[src/rtl/instr_encoder.sv]
// MIPS-subset instruction encoder: encodes commands into words, queues them in a small FIFO
// and streams them to instruction memory. Define INSTR_ENC_DELAY_SLOT_EN to append a NOP after control transfers.
module instr_encoder #(
    parameter logic [31:0] BASE_ADDR = 32'h0000_0000,
    parameter int          DEPTH     = 4
) (
    input  logic        clk,
    input  logic        rst_n,
    input  logic        cmd_valid,
    output logic        cmd_ready,
    input  logic [3:0]  cmd_kind,
    input  logic [4:0]  cmd_rs,
    input  logic [4:0]  cmd_rt,
    input  logic [4:0]  cmd_rd,
    input  logic [15:0] cmd_imm,
    input  logic [25:0] cmd_target,
    output logic        mem_req,
    output logic [31:0] mem_addr,
    output logic [31:0] mem_wdata,
    input  logic        mem_ack,
    output logic        err_illegal,
    output logic        busy
);
    localparam int AW = $clog2(DEPTH);
    localparam int CW = AW + 1;
`ifdef INSTR_ENC_DELAY_SLOT_EN
    localparam bit SLOT_EN = 1'b1;
`else
    localparam bit SLOT_EN = 1'b0;
`endif
    // Worst-case entries a single command can consume.
    localparam logic [CW-1:0] NEED = SLOT_EN ? CW'(2) : CW'(1);

    typedef enum logic {S_IDLE, S_WRITE} state_t;

    state_t        r_state, w_state_nxt;
    logic [31:0]   r_mem [DEPTH];
    logic [AW-1:0] r_wr, r_rd, w_wr1;
    logic [CW-1:0] r_cnt, w_cnt_nxt, w_free;
    logic [31:0]   r_addr, w_word;
    logic          r_err, r_run;
    logic          w_legal, w_slot, w_fire, w_push, w_two, w_pop;

    always_comb begin
        w_word  = 32'h0;
        w_legal = 1'b1;
        w_slot  = 1'b0;
        case (cmd_kind)
            4'd0:  w_word = {6'b000000, cmd_rs, cmd_rt, cmd_rd, 5'b0, 6'b100001};
            4'd1:  w_word = {6'b000000, cmd_rs, cmd_rt, cmd_rd, 5'b0, 6'b100011};
            4'd2:  w_word = {6'b000000, cmd_rs, cmd_rt, cmd_rd, 5'b0, 6'b101010};
            4'd3:  begin w_word = {6'b000000, cmd_rs, 15'b0, 6'b001000}; w_slot = 1'b1; end
            4'd4:  w_word = {6'b100011, cmd_rs, cmd_rt, cmd_imm};
            4'd5:  w_word = {6'b101011, cmd_rs, cmd_rt, cmd_imm};
            4'd6:  begin w_word = {6'b000100, cmd_rs, cmd_rt, cmd_imm}; w_slot = 1'b1; end
            4'd7:  begin w_word = {6'b000101, cmd_rs, cmd_rt, cmd_imm}; w_slot = 1'b1; end
            4'd8:  w_word = {6'b001100, cmd_rs, cmd_rt, cmd_imm};
            4'd9:  w_word = {6'b001010, cmd_rs, cmd_rt, cmd_imm};
            4'd10: begin w_word = {6'b000010, cmd_target}; w_slot = 1'b1; end
            4'd11: begin w_word = {6'b000011, cmd_target}; w_slot = 1'b1; end
            default: w_legal = 1'b0;
        endcase
    end

    // Readiness depends only on registered occupancy, so a same-cycle pop never frees space.
    assign w_free    = CW'(DEPTH) - r_cnt;
    assign cmd_ready = r_run && (w_free >= NEED);
    assign w_fire    = cmd_valid && cmd_ready;
    assign w_push    = w_fire && w_legal;
    assign w_two     = w_push && SLOT_EN && w_slot;
    assign w_pop     = (r_state == S_WRITE) && mem_ack;
    assign w_wr1     = r_wr + AW'(1);
    assign w_cnt_nxt = r_cnt + CW'(w_push) + CW'(w_two) - CW'(w_pop);

    always_comb begin
        w_state_nxt = r_state;
        case (r_state)
            S_IDLE:  if (r_cnt != '0) w_state_nxt = S_WRITE;
            S_WRITE: if (mem_ack && (w_cnt_nxt == '0)) w_state_nxt = S_IDLE;
            default: w_state_nxt = S_IDLE;
        endcase
    end

    // Storage needs no reset: it is only observed while the FSM is in WRITE.
    always_ff @(posedge clk) begin
        if (w_push) begin
            r_mem[r_wr] <= w_word;
            if (w_two) r_mem[w_wr1] <= 32'h0;
        end
    end

    always_ff @(posedge clk or negedge rst_n) begin
        if (!rst_n) begin
            r_state <= S_IDLE;
            r_wr    <= '0;
            r_rd    <= '0;
            r_cnt   <= '0;
            r_addr  <= BASE_ADDR;
            r_err   <= 1'b0;
            r_run   <= 1'b0;
        end else begin
            r_state <= w_state_nxt;
            r_run   <= 1'b1;
            r_err   <= w_fire && !w_legal;
            r_cnt   <= w_cnt_nxt;
            if (w_push) r_wr <= w_two ? (r_wr + AW'(2)) : w_wr1;
            if (w_pop) begin
                r_rd   <= r_rd + AW'(1);
                r_addr <= r_addr + 32'd4;
            end
        end
    end

    // The head stays queued until acked, which keeps address and data stable while waiting.
    assign mem_req     = (r_state == S_WRITE);
    assign mem_addr    = r_addr;
    assign mem_wdata   = mem_req ? r_mem[r_rd] : 32'h0;
    assign err_illegal = r_err;
    assign busy        = (r_cnt != '0) || mem_req;
endmodule

[config.mk]
export PLATFORM = ihp-sg13g2
export DESIGN_NAME = instr_encoder
export DESIGN_NICKNAME = d
export VERILOG_FILES = /design/src/rtl/instr_encoder.sv
export SDC_FILE = /design/constraint.sdc
export NUM_CORES = 1
export LEC_CHECK = 0
export ABC_CLOCK_PERIOD_IN_PS = 1600
export BUFFER_PORTS_ARGS = -buffer_cell sg13g2_buf_2
export CAP_MARGIN = 20
export CORE_ASPECT_RATIO = 1.1
export CORE_MARGIN = 24
export CORE_UTILIZATION = 45
export CTS_BUF_LIST = sg13g2_buf_4
export CTS_CLUSTER_SIZE = 6
export DETAILED_ROUTE_END_ITERATION = 16
export HOLD_SLACK_MARGIN = 0.02
export PLACE_DENSITY = 0.72
export SYNTH_ARGS = -nofsm -noshare
export SYNTH_HDL_FRONTEND = slang
export SYNTH_SLANG_ARGS = --single-unit
[constraint.sdc]
create_clock -name clk -period 1.6 [get_ports clk]
set_input_delay 0.32 -clock clk [delete_from_list [all_inputs] [get_ports clk]]
set_output_delay 0.32 -clock clk [all_outputs]
set_load 0.03 [all_outputs]
[ihp-sg13g2_excerpts/config.mk]
# Excerpt of ihp-sg13g2/config.mk
# The design's config.mk overrides what is set with ?=.
export DONT_USE_CELLS += \
sg13g2_lgcp_1 \
sg13g2_sighold \
sg13g2_slgcp_1 \
sg13g2_dfrbp_2
export IO_PLACER_V ?= Metal2
export IO_PLACER_H ?= Metal3
export CORE_MARGIN ?= 17.5
export PLACE_DENSITY ?= 0.65
export MIN_ROUTING_LAYER    ?= Metal2
export MAX_ROUTING_LAYER    ?= Metal5
[ihp-sg13g2_excerpts/tech.lef]
# Excerpt of ihp-sg13g2/lef/sg13g2_tech.lef
LAYER Metal2
  TYPE ROUTING ;
  DIRECTION VERTICAL ;
  PITCH 0.48 ;
  WIDTH 0.20 ;
END Metal2
LAYER Metal3
  TYPE ROUTING ;
  DIRECTION HORIZONTAL ;
  PITCH 0.42 ;
  WIDTH 0.20 ;
END Metal3
LAYER Metal4
  TYPE ROUTING ;
  DIRECTION VERTICAL ;
  PITCH 0.48 ;
  WIDTH 0.20 ;
END Metal4
LAYER Metal5
  TYPE ROUTING ;
  DIRECTION HORIZONTAL ;
  PITCH 0.42 ;
  WIDTH 0.20 ;
END Metal5
# Excerpt of ihp-sg13g2/lef/sg13g2_stdcell.lef
SITE CoreSite
  CLASS CORE ;
  SIZE 0.48 BY 3.78 ;
END CoreSite
[ihp-sg13g2_excerpts/setRC.tcl]
# Excerpt of ihp-sg13g2/setRC.tcl
# Resistance in kohm and capacitance in pF, per um of wire. Final timing uses extracted values instead.
set_layer_rc -layer Metal2 -resistance 2.53519E-03 -capacitance 1.69121E-04
set_layer_rc -layer Metal3 -resistance 1.54329E-03 -capacitance 1.82832E-04
set_layer_rc -layer Metal4 -resistance 6.31424E-04 -capacitance 1.66454E-04
set_layer_rc -layer Metal5 -resistance 6.84051E-04 -capacitance 8.57431E-05
set_wire_rc -signal -resistance 2.07259E-03 -capacitance 1.73072E-04
set_wire_rc -clock -resistance 2.48603E-03 -capacitance 1.44812E-04
[ihp-sg13g2_excerpts/cells.lib]
/* Parts of the Liberty data used for synthesis and timing (excerpt, values as in the source). It
   holds, for a selection of cell families, the type with the most total area after synthesis (run
   1). It also covers part of the worst setup path after synthesis (run 1). Delay tables are given
   for some arcs of that path, cut to the rows and columns near its slews and loads. Of an arc's
   conditions, only those that set its delay on the path are kept. Further tables are examples, with
   their first few index points only. Everything else is left out. */
/* ihp-sg13g2/lib/sg13g2_stdcell_typ_1p20V_25C.lib */
library (sg13g2_stdcell_typ_1p20V_25C) {
  delay_model : table_lookup;
  capacitive_load_unit (1,pf);
  leakage_power_unit : "1pW";
  time_unit : "1ns";
  voltage_unit : "1V";
  nom_temperature : 25;
  nom_voltage : 1.2;
  operating_conditions (sg13g2_stdcell_typ_1p20V_25C) {
    process : 1;
    temperature : 25;
    voltage : 1.2;
  }
  lu_table_template (TIMING_DELAY_7x7ds1) {
    variable_1 : input_net_transition;
    variable_2 : total_output_net_capacitance;
  }
  power_lut_template (passive_POWER_7x1ds1) {
    variable_1 : input_transition_time;
  }
  cell (sg13g2_and4_1) {
    area : 14.5152;
    pin (X) {
      direction : "output";
      function : "(A*B*C*D)";
      timing () {
        related_pin : "D";
        timing_sense : positive_unate;
        timing_type : combinational;
        cell_rise (TIMING_DELAY_7x7ds1) {
          index_1 ("0.0966, 0.174, 0.3294");
          index_2 ("0.001, 0.0234");
          values ( \
            "0.167619, 0.250848", \
            "0.188147, 0.272422", \
            "0.219707, 0.306693" \
          );
        }
      }
    }
    pin (A) {
      direction : "input";
      capacitance : 0.00236977;
    }
    pin (B) {
      direction : "input";
      capacitance : 0.00249579;
    }
    pin (C) {
      direction : "input";
      capacitance : 0.00249119;
    }
    pin (D) {
      direction : "input";
      capacitance : 0.00249915;
    }
  }
  cell (sg13g2_buf_16) {
    area : 45.36;
    pin (X) {
      direction : "output";
      function : "A";
      timing () {
        related_pin : "A";
        timing_sense : positive_unate;
        timing_type : combinational;
        cell_rise (TIMING_DELAY_7x7ds1) {
          index_1 ("0.0186, 0.0966");
          index_2 ("0.001, 0.3744");
          values ( \
            "0.0559696, 0.129942", \
            "0.09361, 0.168776" \
          );
        }
      }
    }
    pin (A) {
      direction : "input";
      capacitance : 0.0170499;
    }
  }
  cell (sg13g2_buf_8) {
    area : 23.5872;
    pin (X) {
      direction : "output";
      function : "A";
      timing () {
        related_pin : "A";
        timing_sense : positive_unate;
        timing_type : combinational;
        cell_rise (TIMING_DELAY_7x7ds1) {
          index_1 ("0.0186, 0.0966, 0.174");
          index_2 ("0.001, 0.1872");
          values ( \
            "0.0558704, 0.128711", \
            "0.0936785, 0.167695", \
            "0.118276, 0.194256" \
          );
        }
      }
    }
    pin (A) {
      direction : "input";
      capacitance : 0.00856578;
    }
  }
  cell (sg13g2_dfrbpq_1) {
    area : 48.9888;
    cell_leakage_power : 510.516;
    pin (Q) {
      direction : "output";
      function : "IQ";
    }
    pin (CLK) {
      direction : "input";
      capacitance : 0.00276968;
      internal_power () {
        rise_power (passive_POWER_7x1ds1) {
          index_1 ("0.0186, 0.0966, 0.174");
          values ( \
            "0.0110468, 0.0106605, 0.0106869" \
          );
        }
      }
    }
    pin (D) {
      direction : "input";
      capacitance : 0.00141962;
    }
    pin (RESET_B) {
      direction : "input";
      capacitance : 0.00508666;
    }
    ff (IQ,IQN) {
      clear : "RESET_B'";
      clocked_on : "CLK";
      next_state : "D";
    }
  }
  cell (sg13g2_mux4_1) {
    area : 38.1024;
    cell_leakage_power : 464.975;
    pin (X) {
      direction : "output";
      function : "(A0*(!S0*!S1))+(A1*(S0*!S1))+(A2*(!S0*S1))+(A3*(S0*S1))";
    }
    pin (A0) {
      direction : "input";
      capacitance : 0.0027824;
    }
    pin (A1) {
      direction : "input";
      capacitance : 0.00275974;
    }
    pin (A2) {
      direction : "input";
      capacitance : 0.00278105;
    }
    pin (A3) {
      direction : "input";
      capacitance : 0.00284281;
    }
    pin (S0) {
      direction : "input";
      capacitance : 0.00824878;
    }
    pin (S1) {
      direction : "input";
      capacitance : 0.00501805;
    }
  }
  cell (sg13g2_nand2_1) {
    area : 7.2576;
    cell_leakage_power : 81.2456;
    pin (Y) {
      direction : "output";
      function : "!(A*B)";
    }
    pin (A) {
      direction : "input";
      capacitance : 0.00288593;
    }
    pin (B) {
      direction : "input";
      capacitance : 0.00297812;
    }
  }
  cell (sg13g2_nand4_1) {
    area : 10.8864;
    pin (Y) {
      direction : "output";
      function : "!(A*B*C*D)";
      timing () {
        related_pin : "D";
        timing_sense : negative_unate;
        timing_type : combinational;
        cell_fall (TIMING_DELAY_7x7ds1) {
          index_1 ("0.0186, 0.0966");
          index_2 ("0.001, 0.0234");
          values ( \
            "0.0829563, 0.26089", \
            "0.108794, 0.289985" \
          );
        }
      }
    }
    pin (A) {
      direction : "input";
      capacitance : 0.00287103;
    }
    pin (B) {
      direction : "input";
      capacitance : 0.00301034;
    }
    pin (C) {
      direction : "input";
      capacitance : 0.00302907;
    }
    pin (D) {
      direction : "input";
      capacitance : 0.00299934;
    }
  }
  cell (sg13g2_nor4_2) {
    area : 21.7728;
    pin (Y) {
      direction : "output";
      function : "!(A+B+C+D)";
      timing () {
        related_pin : "B";
        timing_sense : negative_unate;
        timing_type : combinational;
        cell_rise (TIMING_DELAY_7x7ds1) {
          index_1 ("0.174, 0.3294, 0.6408");
          index_2 ("0.001, 0.0468");
          values ( \
            "0.148284, 0.429142", \
            "0.171035, 0.469407", \
            "0.198486, 0.541047" \
          );
        }
      }
    }
    pin (A) {
      direction : "input";
      capacitance : 0.00575888;
    }
    pin (B) {
      direction : "input";
      capacitance : 0.00571716;
    }
    pin (C) {
      direction : "input";
      capacitance : 0.00567206;
    }
    pin (D) {
      direction : "input";
      capacitance : 0.00553397;
    }
  }
  cell (sg13g2_o21ai_1) {
    area : 9.072;
    cell_leakage_power : 126.64;
    pin (Y) {
      direction : "output";
      function : "!((A1+A2)*B1)";
    }
    pin (A1) {
      direction : "input";
      capacitance : 0.00337155;
    }
    pin (A2) {
      direction : "input";
      capacitance : 0.0033406;
    }
    pin (B1) {
      direction : "input";
      capacitance : 0.00320963;
    }
  }
  cell (sg13g2_xnor2_1) {
    area : 14.5152;
    cell_leakage_power : 194.767;
    pin (Y) {
      direction : "output";
      function : "!(A^B)";
      timing () {
        related_pin : "B";
        timing_sense : positive_unate;
        timing_type : combinational;
        when : "A";
        cell_fall (TIMING_DELAY_7x7ds1) {
          index_1 ("0.0966, 0.174");
          index_2 ("0.001, 0.0234, 0.039");
          values ( \
            "0.103958, 0.197621, 0.261463", \
            "0.124748, 0.219568, 0.283388" \
          );
        }
      }
    }
    pin (A) {
      direction : "input";
      capacitance : 0.00562179;
    }
    pin (B) {
      direction : "input";
      capacitance : 0.00508831;
    }
  }
}
The excerpt's cells in the synthesized netlist (run 1)
cells by type
  library cell      count  area (um^2)
  dfrbpq_1          164    8034.2
  mux4_1            31     1181.2
  o21ai_1           130    1179.4
  nand2_1           142    1030.6
  xnor2_1           27     391.9
  nand4_1           10     108.9
  buf_16            1      45.4
  and4_1            3      43.5
  nor4_2            2      43.5
  buf_8             1      23.6
  other types (20)  208    1902.4
  total             719    13984.5

Worst setup path after synthesis (run 1), arc by arc
No wires, ideal clock.

launch
  path type = in2reg
  arrival at the input port = 0.3200 ns

arc by arc
  library cell  arc     edges         slew at the input (ns)  load (pF)  cell delay (ns)  arrival at the output (ns)
  buf_16        A -> X  rise -> rise  0.0000                  0.0248     0.0517           0.3717
  nand4_1       D -> Y  rise -> fall  0.0193                  0.0133     0.1810           0.5528
  nor4_2        B -> Y  fall -> rise  0.1956                  0.0197     0.2670           0.8197
  and4_1        D -> X  rise -> rise  0.2366                  0.0087     0.2302           1.0500
  buf_8         A -> X  rise -> rise  0.0629                  0.0176     0.0839           1.1339
  nand4_1       D -> Y  rise -> fall  0.0244                  0.0051     0.1172           1.2511
  xnor2_1       B -> Y  fall -> fall  0.1157                  0.0014     0.1109           1.3620

end of the path
  data arrival time = 1.3620 ns
  data required time = 1.4741 ns
  setup slack = 0.1121 ns

==> summary.md, run 1 <==
| Metric | Value |
|---|---|
| First-pass GRT wire length | 43300 um |
| Power Density | 862 nW/um^2 |
| CTS H-tree depth | 5 |
| Buffers added on ports | 129 |
| Crit. End Element | output port |
| Post-synthesis mux area share | under 10% |
| Via count | between 5000 and 6000 |
| Reg power frac | between 50 and 60% |
| Congestion Overflow GR | 0 |
| Clock power frac | around 14% |
| FP Rows | 48 |
| Largest net degree at the start of global routing | 17 |
| Hold Path Class | input port to register |
| Post-synthesis xor/xnor area fraction | 3.84% |
| Post-Route WL | about 28000 um |
| Compound-gate portion of the synthesized area | between 10% and 20% |
| Maximum VDD drop | 0.0126 V |
| Share of cells above drive strength 1 | between 20% and 30% |
| Critical path required time | 1.28 ns |
| Failing checks | fanout limit |
| Crit path setup slack, layout | around 0.034 ns |
| Post-DP Area | 16300 sq um |
| Number of global-route vias before repair | 6329 |
| Max_cap viols | 0 |
| Mapped Avg Cell Area | 19.5 sq um |
| Clock transition at path regs | 0.05 ns |
| Gate power share | 31.2% |
| ANT cells | 0 |
| Initial antenna violation count | 0 |
| Vias per cell | 5.58 |
| Initial detailed-routing violation count | between 200 and 300 |
| Worst setup path class | register to output port |
| Post-Syn Area | 14000 sq um |
| Hold buffers post-CTS | 0 |
| Seq. cell area | 8040 sq um |
| Startpoint Class | register |
| Hold Fails Final Rpt | 0 |
| Data arrival time of the worst path | 1.25 ns |
| Max-fanout violation count | 1 |
| Wire length per cell | approximately 26 um |
| DR pass1 iterations | 4 |
| Syn Inst Count | 719 |
| Final core utilization | 57.3% |
| Antenna-violating nets left | 0 |
| Final Setup Violations | 0 |
| Main combinational cell family by area after synthesis | simple AND/OR/NAND/NOR gates |
| Final Skew | 0.0150 ns |
| Clk sink count | 164 |
| Worst-Margin Slew | 0.347 ns |
| TritonCTS clock tree | done |
| # DRC | 0 |
| Commonest non-fill, non-tap cell in the layout | dfrbpq_1 |
| Area of the multi-input gates | ~5400 sq um |
| Total GRT Usage | 7.40% |
| Die Wd | around 220 um |
| Yosys warning count | 1 |
| Library cells used by synthesis | 30 |
| Final net count | ~1100 |
| Die ar. | about 50000 sq um |
| Total CTS buffers | 49 |
| Period utilization | 97.9% |
| Static Leak | between 0.9 and 1 uW |
| Core area | 30500 sq um |
| Skew-Pair Late Insertion Delay | 0.40 ns |
| Net Sw Frac | 25.3% |
| I/O pin count | about 130 |
| Min Tclk post-route | 1.57 ns |
| Layout fillers | 1641 |
| Flops & latches, synth | 164 |
| Post-Place Worst Slack | 0.0630 ns |
| Max Transition Viols Final | 0 |
| Synth-to-Final Area Change | 24.8% |
| Detailed placer's ending HPWL | around 22000 um |
| CTS Root Cell | buf_4 |
| Area share of and/or/nand/nor cells after synthesis | 14.6% |
| Peak fanout along the critical path | 6 |
| Commonest non-fill, non-tap cells in the layout | dfrbpq_1 (161), nand2_1 (142), o21ai_1 (130) |
| Die Height | 233 um |
| Initial core utilization | 45.9% |
| Psw | 3810 uW |
| Final Instance Area | 17500 sq um |
| RD Place Congestion | 0.541 |
| Pint | 11200 uW |
| Tap cells | 0 |
| Register area share after synthesis | roughly 57% |
| Slew headroom | about 86% |
| Clk buf depth | 3 |
| Status | complete, but fails checks |
| RSZ-0062 raised after global routing | true |
| Fmax | 638 MHz |
[power groups by stage]
stage                     registers (uW)  logic [uW]  clock network [uW]
after floorplan                     8110        3010                   0
after global placement              8250        4160                   0
after detailed placement            8290        4230                   0
after CTS                           8230        4350                2150
after global routing                8340        5080                2330
final                               8230        4690                2120
[critical path, stage by stage, from the launching register on]
cell and delay (ns):
dfrbpq_2 0.23, buf_4 0.17, mux4_1 0.25, and2_1 0.09
buf_2 0.11
[layer usage]
layer	up-vias	global-route usage [%]	wire, um
Metal3	49	12.2	12800
Metal5	-	0	0
Metal1	3219	-	-
Metal2	2654	18.0	15000
Metal4	0	0	222
[cell usage after synthesis]
library cell,count,area share (%)
nor2_1,19,0.99
and4_1,3,0.31
mux4_1,31,8.4
nor4_2,2,0.31
or3_1,1,0.091
nor3_1,3,0.19
nor2b_1,3,0.19
nand3_1,15,0.97
a21oi_1,10,0.65
buf_1,46,2.4
dfrbpq_1,164,57
tiehi,1,0.052
xor2_1,10,1.0
tielo,1,0.052
a21o_1,1,0.091
nand4_1,10,0.78
nand2_1,142,7.4
or2_1,4,0.26
buf_8,1,0.17
o21ai_1,130,8.4
a221oi_1,7,0.73
buf_16,1,0.32
xnor2_1,27,2.8
buf_2,12,0.78
nand2b_1,1,0.065
inv_1,5,0.19
a22oi_1,23,1.8
nand3b_1,3,0.27
and2_1,42,2.7
and3_1,1,0.091
[final timing paths]
check	to	cells after the start	slack, ns	start
min in group asynchronous	mem_addr[23]	1	0.14	rst_n
worst max-delay path	mem_wdata[9]	4	0.03	r_rd[0]
worst min-delay path	err_illegal	2	0.10	cmd_valid
worst min register to register	r_mem[1][9]	2	0.28	r_mem[1][9]
worst max register to register	r_cnt[2]	8	0.14	r_cnt[0]
max in group asynchronous	mem_addr[16]	3	0.96	rst_n
[logic make-up after synthesis]
| family | count (synthesis) |
|---|---|
| xor+xnor | 37 |
| buf+inv | 65 |
| other cells | 2 |
| compound gates | 171 |
| mux | 31 |
| simple gates | 249 |
| flops | 164 |
[flip-flops by register name (all words and copies together) (netlist names)]
signal and cells:
mem_req 1, r_cnt 3, r_rd 2, err_illegal 1
r_wr 2, mem_addr 30, r_run 1, r_mem 124
[final cells by class]
| class | count | share of cell area (%) |
|---|---|---|
| inverters | 5 | 0.156 |
| clock inverters | 4 | 0.125 |
| multi-input cells | 488 | 30.9 |
| repair buffers | 224 | 13.3 |
| flip-flops and latches | 164 | 46.1 |
| clock buffers | 49 | 4.07 |
| tie cells | 128 | 5.32 |
[repair_timing]
| action | CTS | global route |
|---|---|---|
| pin swaps | 0 | 2 |
| resized for setup | 18 | 36 |
| setup buffers | 1 | 3 |
| gates cloned | 0 | 0 |
| endpoints found under the setup margin | 31 | 51 |
[metrics by stage]
| stage | std cells | total power (uW) | setup TNS, ns | hold slack (ns) |
|---|---|---|---|---|
| floorplan | 845 | 11100 | 0 | 0.262 |
| global placement | 1005 | 12400 | 0 | 0.270 |
| detailed placement | 1005 | 12500 | 0 | 0.275 |
| CTS | 1059 | 14700 | -0.0143 | 0.0946 |
| global route | 1062 | 15800 | -0.525 | 0.0665 |
| finish | 1062 | 15000 | 0 | 0.103 |
Power figures use the tool's default switching activity.
==> run 2: changes to the inputs <==
- ABC_CLOCK_PERIOD_IN_PS: 1600 -> 1900
- clock period: 1.6 -> 1.9 ns (I/O delays scaled with it)
==> run 2 against run 1 <==
Net effect:
- the run still ends with fanout limit unresolved
- clock-buffer cell count is the same
- power shrank 19%
- non-clock buffer count shrank 9
- cell area shrank 3.0%
- critical endpoint unchanged
- final cell count shrank 0.85%
- clock skew is essentially flat
- hold slack gained 0.075 ns
- clock power shrank 15%
- global-route usage is essentially flat
- setup slack gained 0.11 ns
- flip-flop and latch count is the same
- via count shrank 0.47%
==> summary.md, run 2 (synthesis gave the netlist of run 1 again) <==
| Metric | Value |
|---|---|
| R2R Setup Slk | approximately 0.4 ns |
| DR WL Metal4 | 566 um |
| Total CTS buffers | 49 |
| Static Leak | 0.934 uW |
| Power Density | 720 nW/um^2 |
| TritonCTS clock tree | done |
| Initial core utilization | a little under half |
| Layout fillers | 1659 |
| Gate power share | 28.5% |
| Final core utilization | 55.6% |
| Hold Fails Final Rpt | 0 |
| Wire length per cell | 26.7 um |
| # DRC | 0 |
| Data arrival time of the worst path | 1.38 ns |
| DR WL Metal3 | 12900 um |
| Largest net degree at the start of global routing | 17 |
| RSZ-0062 raised after global routing | false |
| Hold Path Class | input port to register |
| Die Height | ~230 um |
| Worst reg2reg path endpoint | r_mem[1][17] |
| Seq. cell area | 8040 sq um |
| Tap cells | 0 |
| Post-CTS Setup Inserts | 0 |
| Buffers added on ports | 129 |
| WL Metal2 | 14600 um |
| TNS Setup | 0 ns |
| First-pass GRT wire length | 43200 um |
| Die Wd | 216 um |
| Clk sink count | about 160 |
| Final Instance Area | around 17000 sq um |
| FP Rows | 48 |
| Worst setup path class | register to output port |
| Peak fanout along the critical path | 7 |
| Net Sw Frac | 25.8% |
| Vias per cell | 5.60 |
| Via count | 5894 |
| CTS H-tree depth | 5 |
| Hold Startpoint | cmd_valid |
| Max-fanout violation count | 1 |
| Fmax | 569 MHz |
| DR pass1 iterations | 4 |
| Synth-to-Final Area Change | 21.1% |
| Max Transition Viols Final | 0 |
| Hold path cells | 2 |
| Die ar. | 50300 sq um |
| Pint | 9050 uW |
| Clk buf depth | 3 |
| Area of the multi-input gates | 5400 sq um |
| Skew-Pair Late Insertion Delay | 0.40 ns |
| Final net count | 1116 |
| Failing checks | fanout limit |
| Status | complete, but fails checks |
| Max reg flops | around 120 |
| Number of global-route vias before repair | 6293 |
| Congestion Overflow GR | 0 |
| Detailed placer's ending HPWL | roughly 22000 um |
| CTS Root Cell | buf_4 |
| Total GRT Usage | between 7 and 8% |
| Share of cells above drive strength 1 | ~18% |
| Post-DP Area | 16200 sq um |
| Commonest non-fill, non-tap cell in the layout | dfrbpq_1 |
| RD Place Congestion | 0.544 |
| Crit. End Element | output port |
| ANT cells | 0 |
| Min Tclk post-route | around 1.8 ns |
| Hold buffers post-CTS | 0 |
| Design Power | 12200 uW |
| Reg power frac | 56.7% |
| Reg2reg start | r_cnt[0] |
| Initial antenna violation count | 0 |
| Worst hold endpoint | err_illegal |
| Final Setup Violations | 0 |
| Maximum VDD drop | ~0.008 V |
| Post-Route WL | between 20000 and 30000 um |
| Core area | a little over 30000 sq um |
| Final Skew | 0.0153 ns |
| Commonest non-fill, non-tap cells in the layout | dfrbpq_1 (163), nand2_1 (142), buf_2 (136) |
| Clock transition at path regs | 0.04 ns |
| Largest register by flop count | r_mem |
| Worst-Margin Slew | ~0.55 ns |
| Slew headroom | between 70% and 80% |
| Critical-path top delay cell | dfrbpq_1 |
| Psw | 3150 uW |
| Max incr delay on CP | 0.32 ns |
| Crit path cell chain | buf_1, mux4_1, and2_1, buf_2 |
| Period utilization | 92.5% |
| Clock power frac | 14.7% |
| Startpoint Class | register |
| Initial detailed-routing violation count | 290 |
| I/O pin count | between 100 and 150 |
| Antenna-violating nets left | 0 |
| Critical path required time | 1.52 ns |
| Worst Reg-to-Reg Cells | 6 |
| Max_cap viols | 0 |
## run 2: changes by cell type in the layout (fill, tap and decap cells not counted), sizes merged
cell / change
buf: -9
## run 2: area by class of cell
cell class,instances,area share [%]
timing repair buffer,215,10.7
multi-input combinational,488,31.9
sequential,164,47.4
tie,128,5.48
inverter,5,0.161
clock buffer,49,4.20
clock inverter,4,0.129
## run 2: power groups by stage
stage / clock network, uW / registers [uW] / logic [uW]
after floorplan: 0 / 6830 / 2530
after global placement: 0 / 6960 / 3460
after detailed placement: 0 / 6990 / 3520
after CTS: 1810 / 6930 / 3530
after global routing: 1980 / 7020 / 3820
final: 1800 / 6920 / 3480
## run 2: per-stage QoR
step                cells  setup slack (ns)  hold WS (ns)
finish               1053             0.142         0.179
global route         1053          0.000542         0.138
CTS                  1053           0.00151         0.165
detailed placement   1000             0.147         0.272
global placement     1000             0.179         0.269
floorplan             845             0.352         0.262
## run 2: worst max path at each step
stage / start / to / depth (start not counted)
floorplan: mem_ack / mem_addr[31] / 7
global placement: cmd_kind[2] / r_mem[0][9] / 7
detailed placement: cmd_kind[2] / r_mem[2][4] / 7
CTS: r_rd[0] / mem_wdata[20] / 4
global route: r_rd[1] / mem_wdata[9] / 4
finish: r_rd[1] / mem_wdata[9] / 4
## run 2: what timing repair did
item | in CTS | in global routing
pin swaps | 0 | 0
gates resized for setup | 4 | 3
setup endpoints to repair | 13 | 20
## run 2: critical path: cells and delay by family, from the launching register on
kind | cells | cell delay, ns
buffers and inverters | 2 | 0.37
DFF | 1 | 0.32
muxes | 1 | 0.21
and+or+nand+nor | 1 | 0.09
## run 2: routing by layer
metal	part of all wire, %	global-route usage (%)	vias up
Metal2	52	18.4	2633
Metal5	0	0	-
Metal4	2.0	0	0
Metal3	46	12.1	70
Metal1	-	-	3191
==> run 3: changes to the inputs <==
- CORE_MARGIN: 24 -> unset
==> run 3 against run 2 <==
Net effect:
- the run still ends with fanout limit unresolved
- wire length down 1.7%
- fmax rose by 1.3%
- critical endpoint is now mem_wdata[31]
- clock power is essentially flat
- flip-flop and latch count is the same
- sequential power hardly changed
- hold slack worse by 0.012 ns
- sequential share of layout area is 0.14 points lower
- cell area is 0.29% higher
- core utilization up 0.32 points
- largest power group unchanged
- critical path type unchanged
- via count grew 0.34%
==> summary.md, run 3 (synthesis gave the netlist of run 1 again) <==
| Metric | Value |
|---|---|
| Synth-to-Final Area Change | 21.5% |
| Data arrival time of the worst path | 1.36 ns |
| Slew headroom | 82.7% |
| Initial detailed-routing violation count | 158 |
| RSZ-0062 raised after global routing | false |
| CTS H-tree depth | 5 |
| Initial core utilization | 46.0% |
| Maximum VDD drop | 0.0111 V |
| Largest net degree at the start of global routing | 17 |
| Number of global-route vias before repair | 6302 |
| Clk sink count | 164 |
| Crit path setup slack, layout | 0.165 ns |
| Vias per cell | 5.61 |
| WL Metal2 | roughly 14000 um |
| Crit. End Element | output port |
| I/O pin count | between 100 and 150 |
| Final net count | 1118 |
| Min Tclk post-route | 1.74 ns |
| Post-DP Area | about 16000 sq um |
| Clock transition at path regs | 0.04 ns |
| Startpoint Class | register |
| Worst-Margin Slew | between 0.4 and 0.5 ns |
| Design Power | 12200 uW |
| Failing checks | fanout limit |
| TritonCTS clock tree | done |
| ANT cells | 0 |
| Die Height | around 220 um |
| Largest register by flop count | r_mem |
| Hold_ws | 0.166 ns |
| Initial antenna violation count | 0 |
| Clk buf depth | 3 |
| Max-fanout violation count | 1 |
| DR pass1 iterations | 4 |
| Static Leak | 0.925 uW |
| Hold Path Class | input port to register |
| Share of cells above drive strength 1 | 18.4% |
| Wire length per cell | 26.2 um |
| Skew-Pair Late Insertion Delay | roughly 0.39 ns |
| Die ar. | 44700 sq um |
| Fmax | 576 MHz |
| Hold Fails Final Rpt | 0 |
| TNS Setup | 0 ns |
| Total GRT Usage | 8.29% |
| Antenna-violating nets left | 0 |
| Total CTS buffers | 49 |
| Max_cap viols | 0 |
| Final Instance Area | 17000 sq um |
| Max reg flops | 124 |
| Via count | between 5000 and 6000 |
| Peak fanout along the critical path | 8 |
| DR WL Metal4 | ~440 um |
| Critical path required time | 1.52 ns |
| RD Place Congestion | 0.545 |
| Max Transition Viols Final | 0 |
| Worst setup path class | register to output port |
| Power Density | 717 nW/um^2 |
| # DRC | 0 |
| Commonest non-fill, non-tap cell in the layout | dfrbpq_1 |
| Tap cells | 0 |
| DR WL Metal3 | 12900 um |
| Status | complete, but fails checks |
| Commonest non-fill, non-tap cells in the layout | dfrbpq_1 (163), nand2_1 (142), buf_2 (138) |
| Post-Place Worst Slack | 0.210 ns |
| Core area | 30400 sq um |
| Buffers added on ports | 129 |
| Detailed placer's ending HPWL | 21300 um |
| FP Rows | 48 |
| Top sig layer | Metal4 |
| Final Skew | 0.0125 ns |
| CTS Root Cell | buf_4 |
| Final Setup Violations | 0 |
| Congestion Overflow GR | 0 |
| First-pass GRT wire length | approximately 42000 um |
| Period utilization | 91.3% |
| Die Wd | 203 um |
| Post-Route WL | 27600 um |
[run 3: cell types whose count changed in the layout (fill, tap and decap cells not counted), sizes merged]
cell	previous run	this run
buf	264	266
[run 3: area by class of cell]
type                       count  area [sq um]
clock buffer                  49           711
sequential                   164          8040
fill                        1659         13400
multi-input combinational    488          5400
clock inverter                 4          21.8
inverter                       5          27.2
timing repair buffer         217          1860
tie                          128           929
[run 3: worst max-delay path: stages (launching register included)]
cell and delay, ns:
dfrbpq_2 0.27, buf_4 0.21, mux4_1 0.26, and2_1 0.11, buf_2 0.12
[run 3: path summary, 6_finish.rpt]
path | endpoint | depth (start not counted) | slack (ns) | startpoint
worst max-delay path | mem_wdata[31] | 4 | 0.16 | r_rd[0]
worst min-delay path | err_illegal | 2 | 0.17 | cmd_valid
worst max register to register | r_mem[2][11] | 8 | 0.34 | r_cnt[0]
worst min register to register | r_mem[1][14] | 2 | 0.28 | r_mem[1][14]
max in group asynchronous | r_wr[1] | 3 | 1.23 | rst_n
min in group asynchronous | mem_addr[21] | 1 | 0.20 | rst_n
[run 3: report_power, final]
part	internal, uW	switching, uW	total (uW)
Sequential	6420	497	6910
Clock	948	850	1800
Combinational	1690	1780	3470
[run 3: per-layer routing]
layer / vias to the layer above / global-route usage [%]
Metal2: 2636 / 20.1
Metal1: 3207 / -
Metal4: 0 / 0
Metal5: - / 0
Metal3: 71 / 13.7
[run 3: what timing repair did]
item | in CTS | in global routing
endpoints found under the setup margin | 9 | 26
gates resized for setup | 3 | 6
hold buffers | 0 | 0
setup buffers | 0 | 0
[run 3: through the flow]
stage	cells	util, %
after floorplan	845	-
after global placement	1001	53.4
after detailed placement	1002	53.4
after CTS	1055	55.8
after global routing	1055	55.9
final	1055	55.9
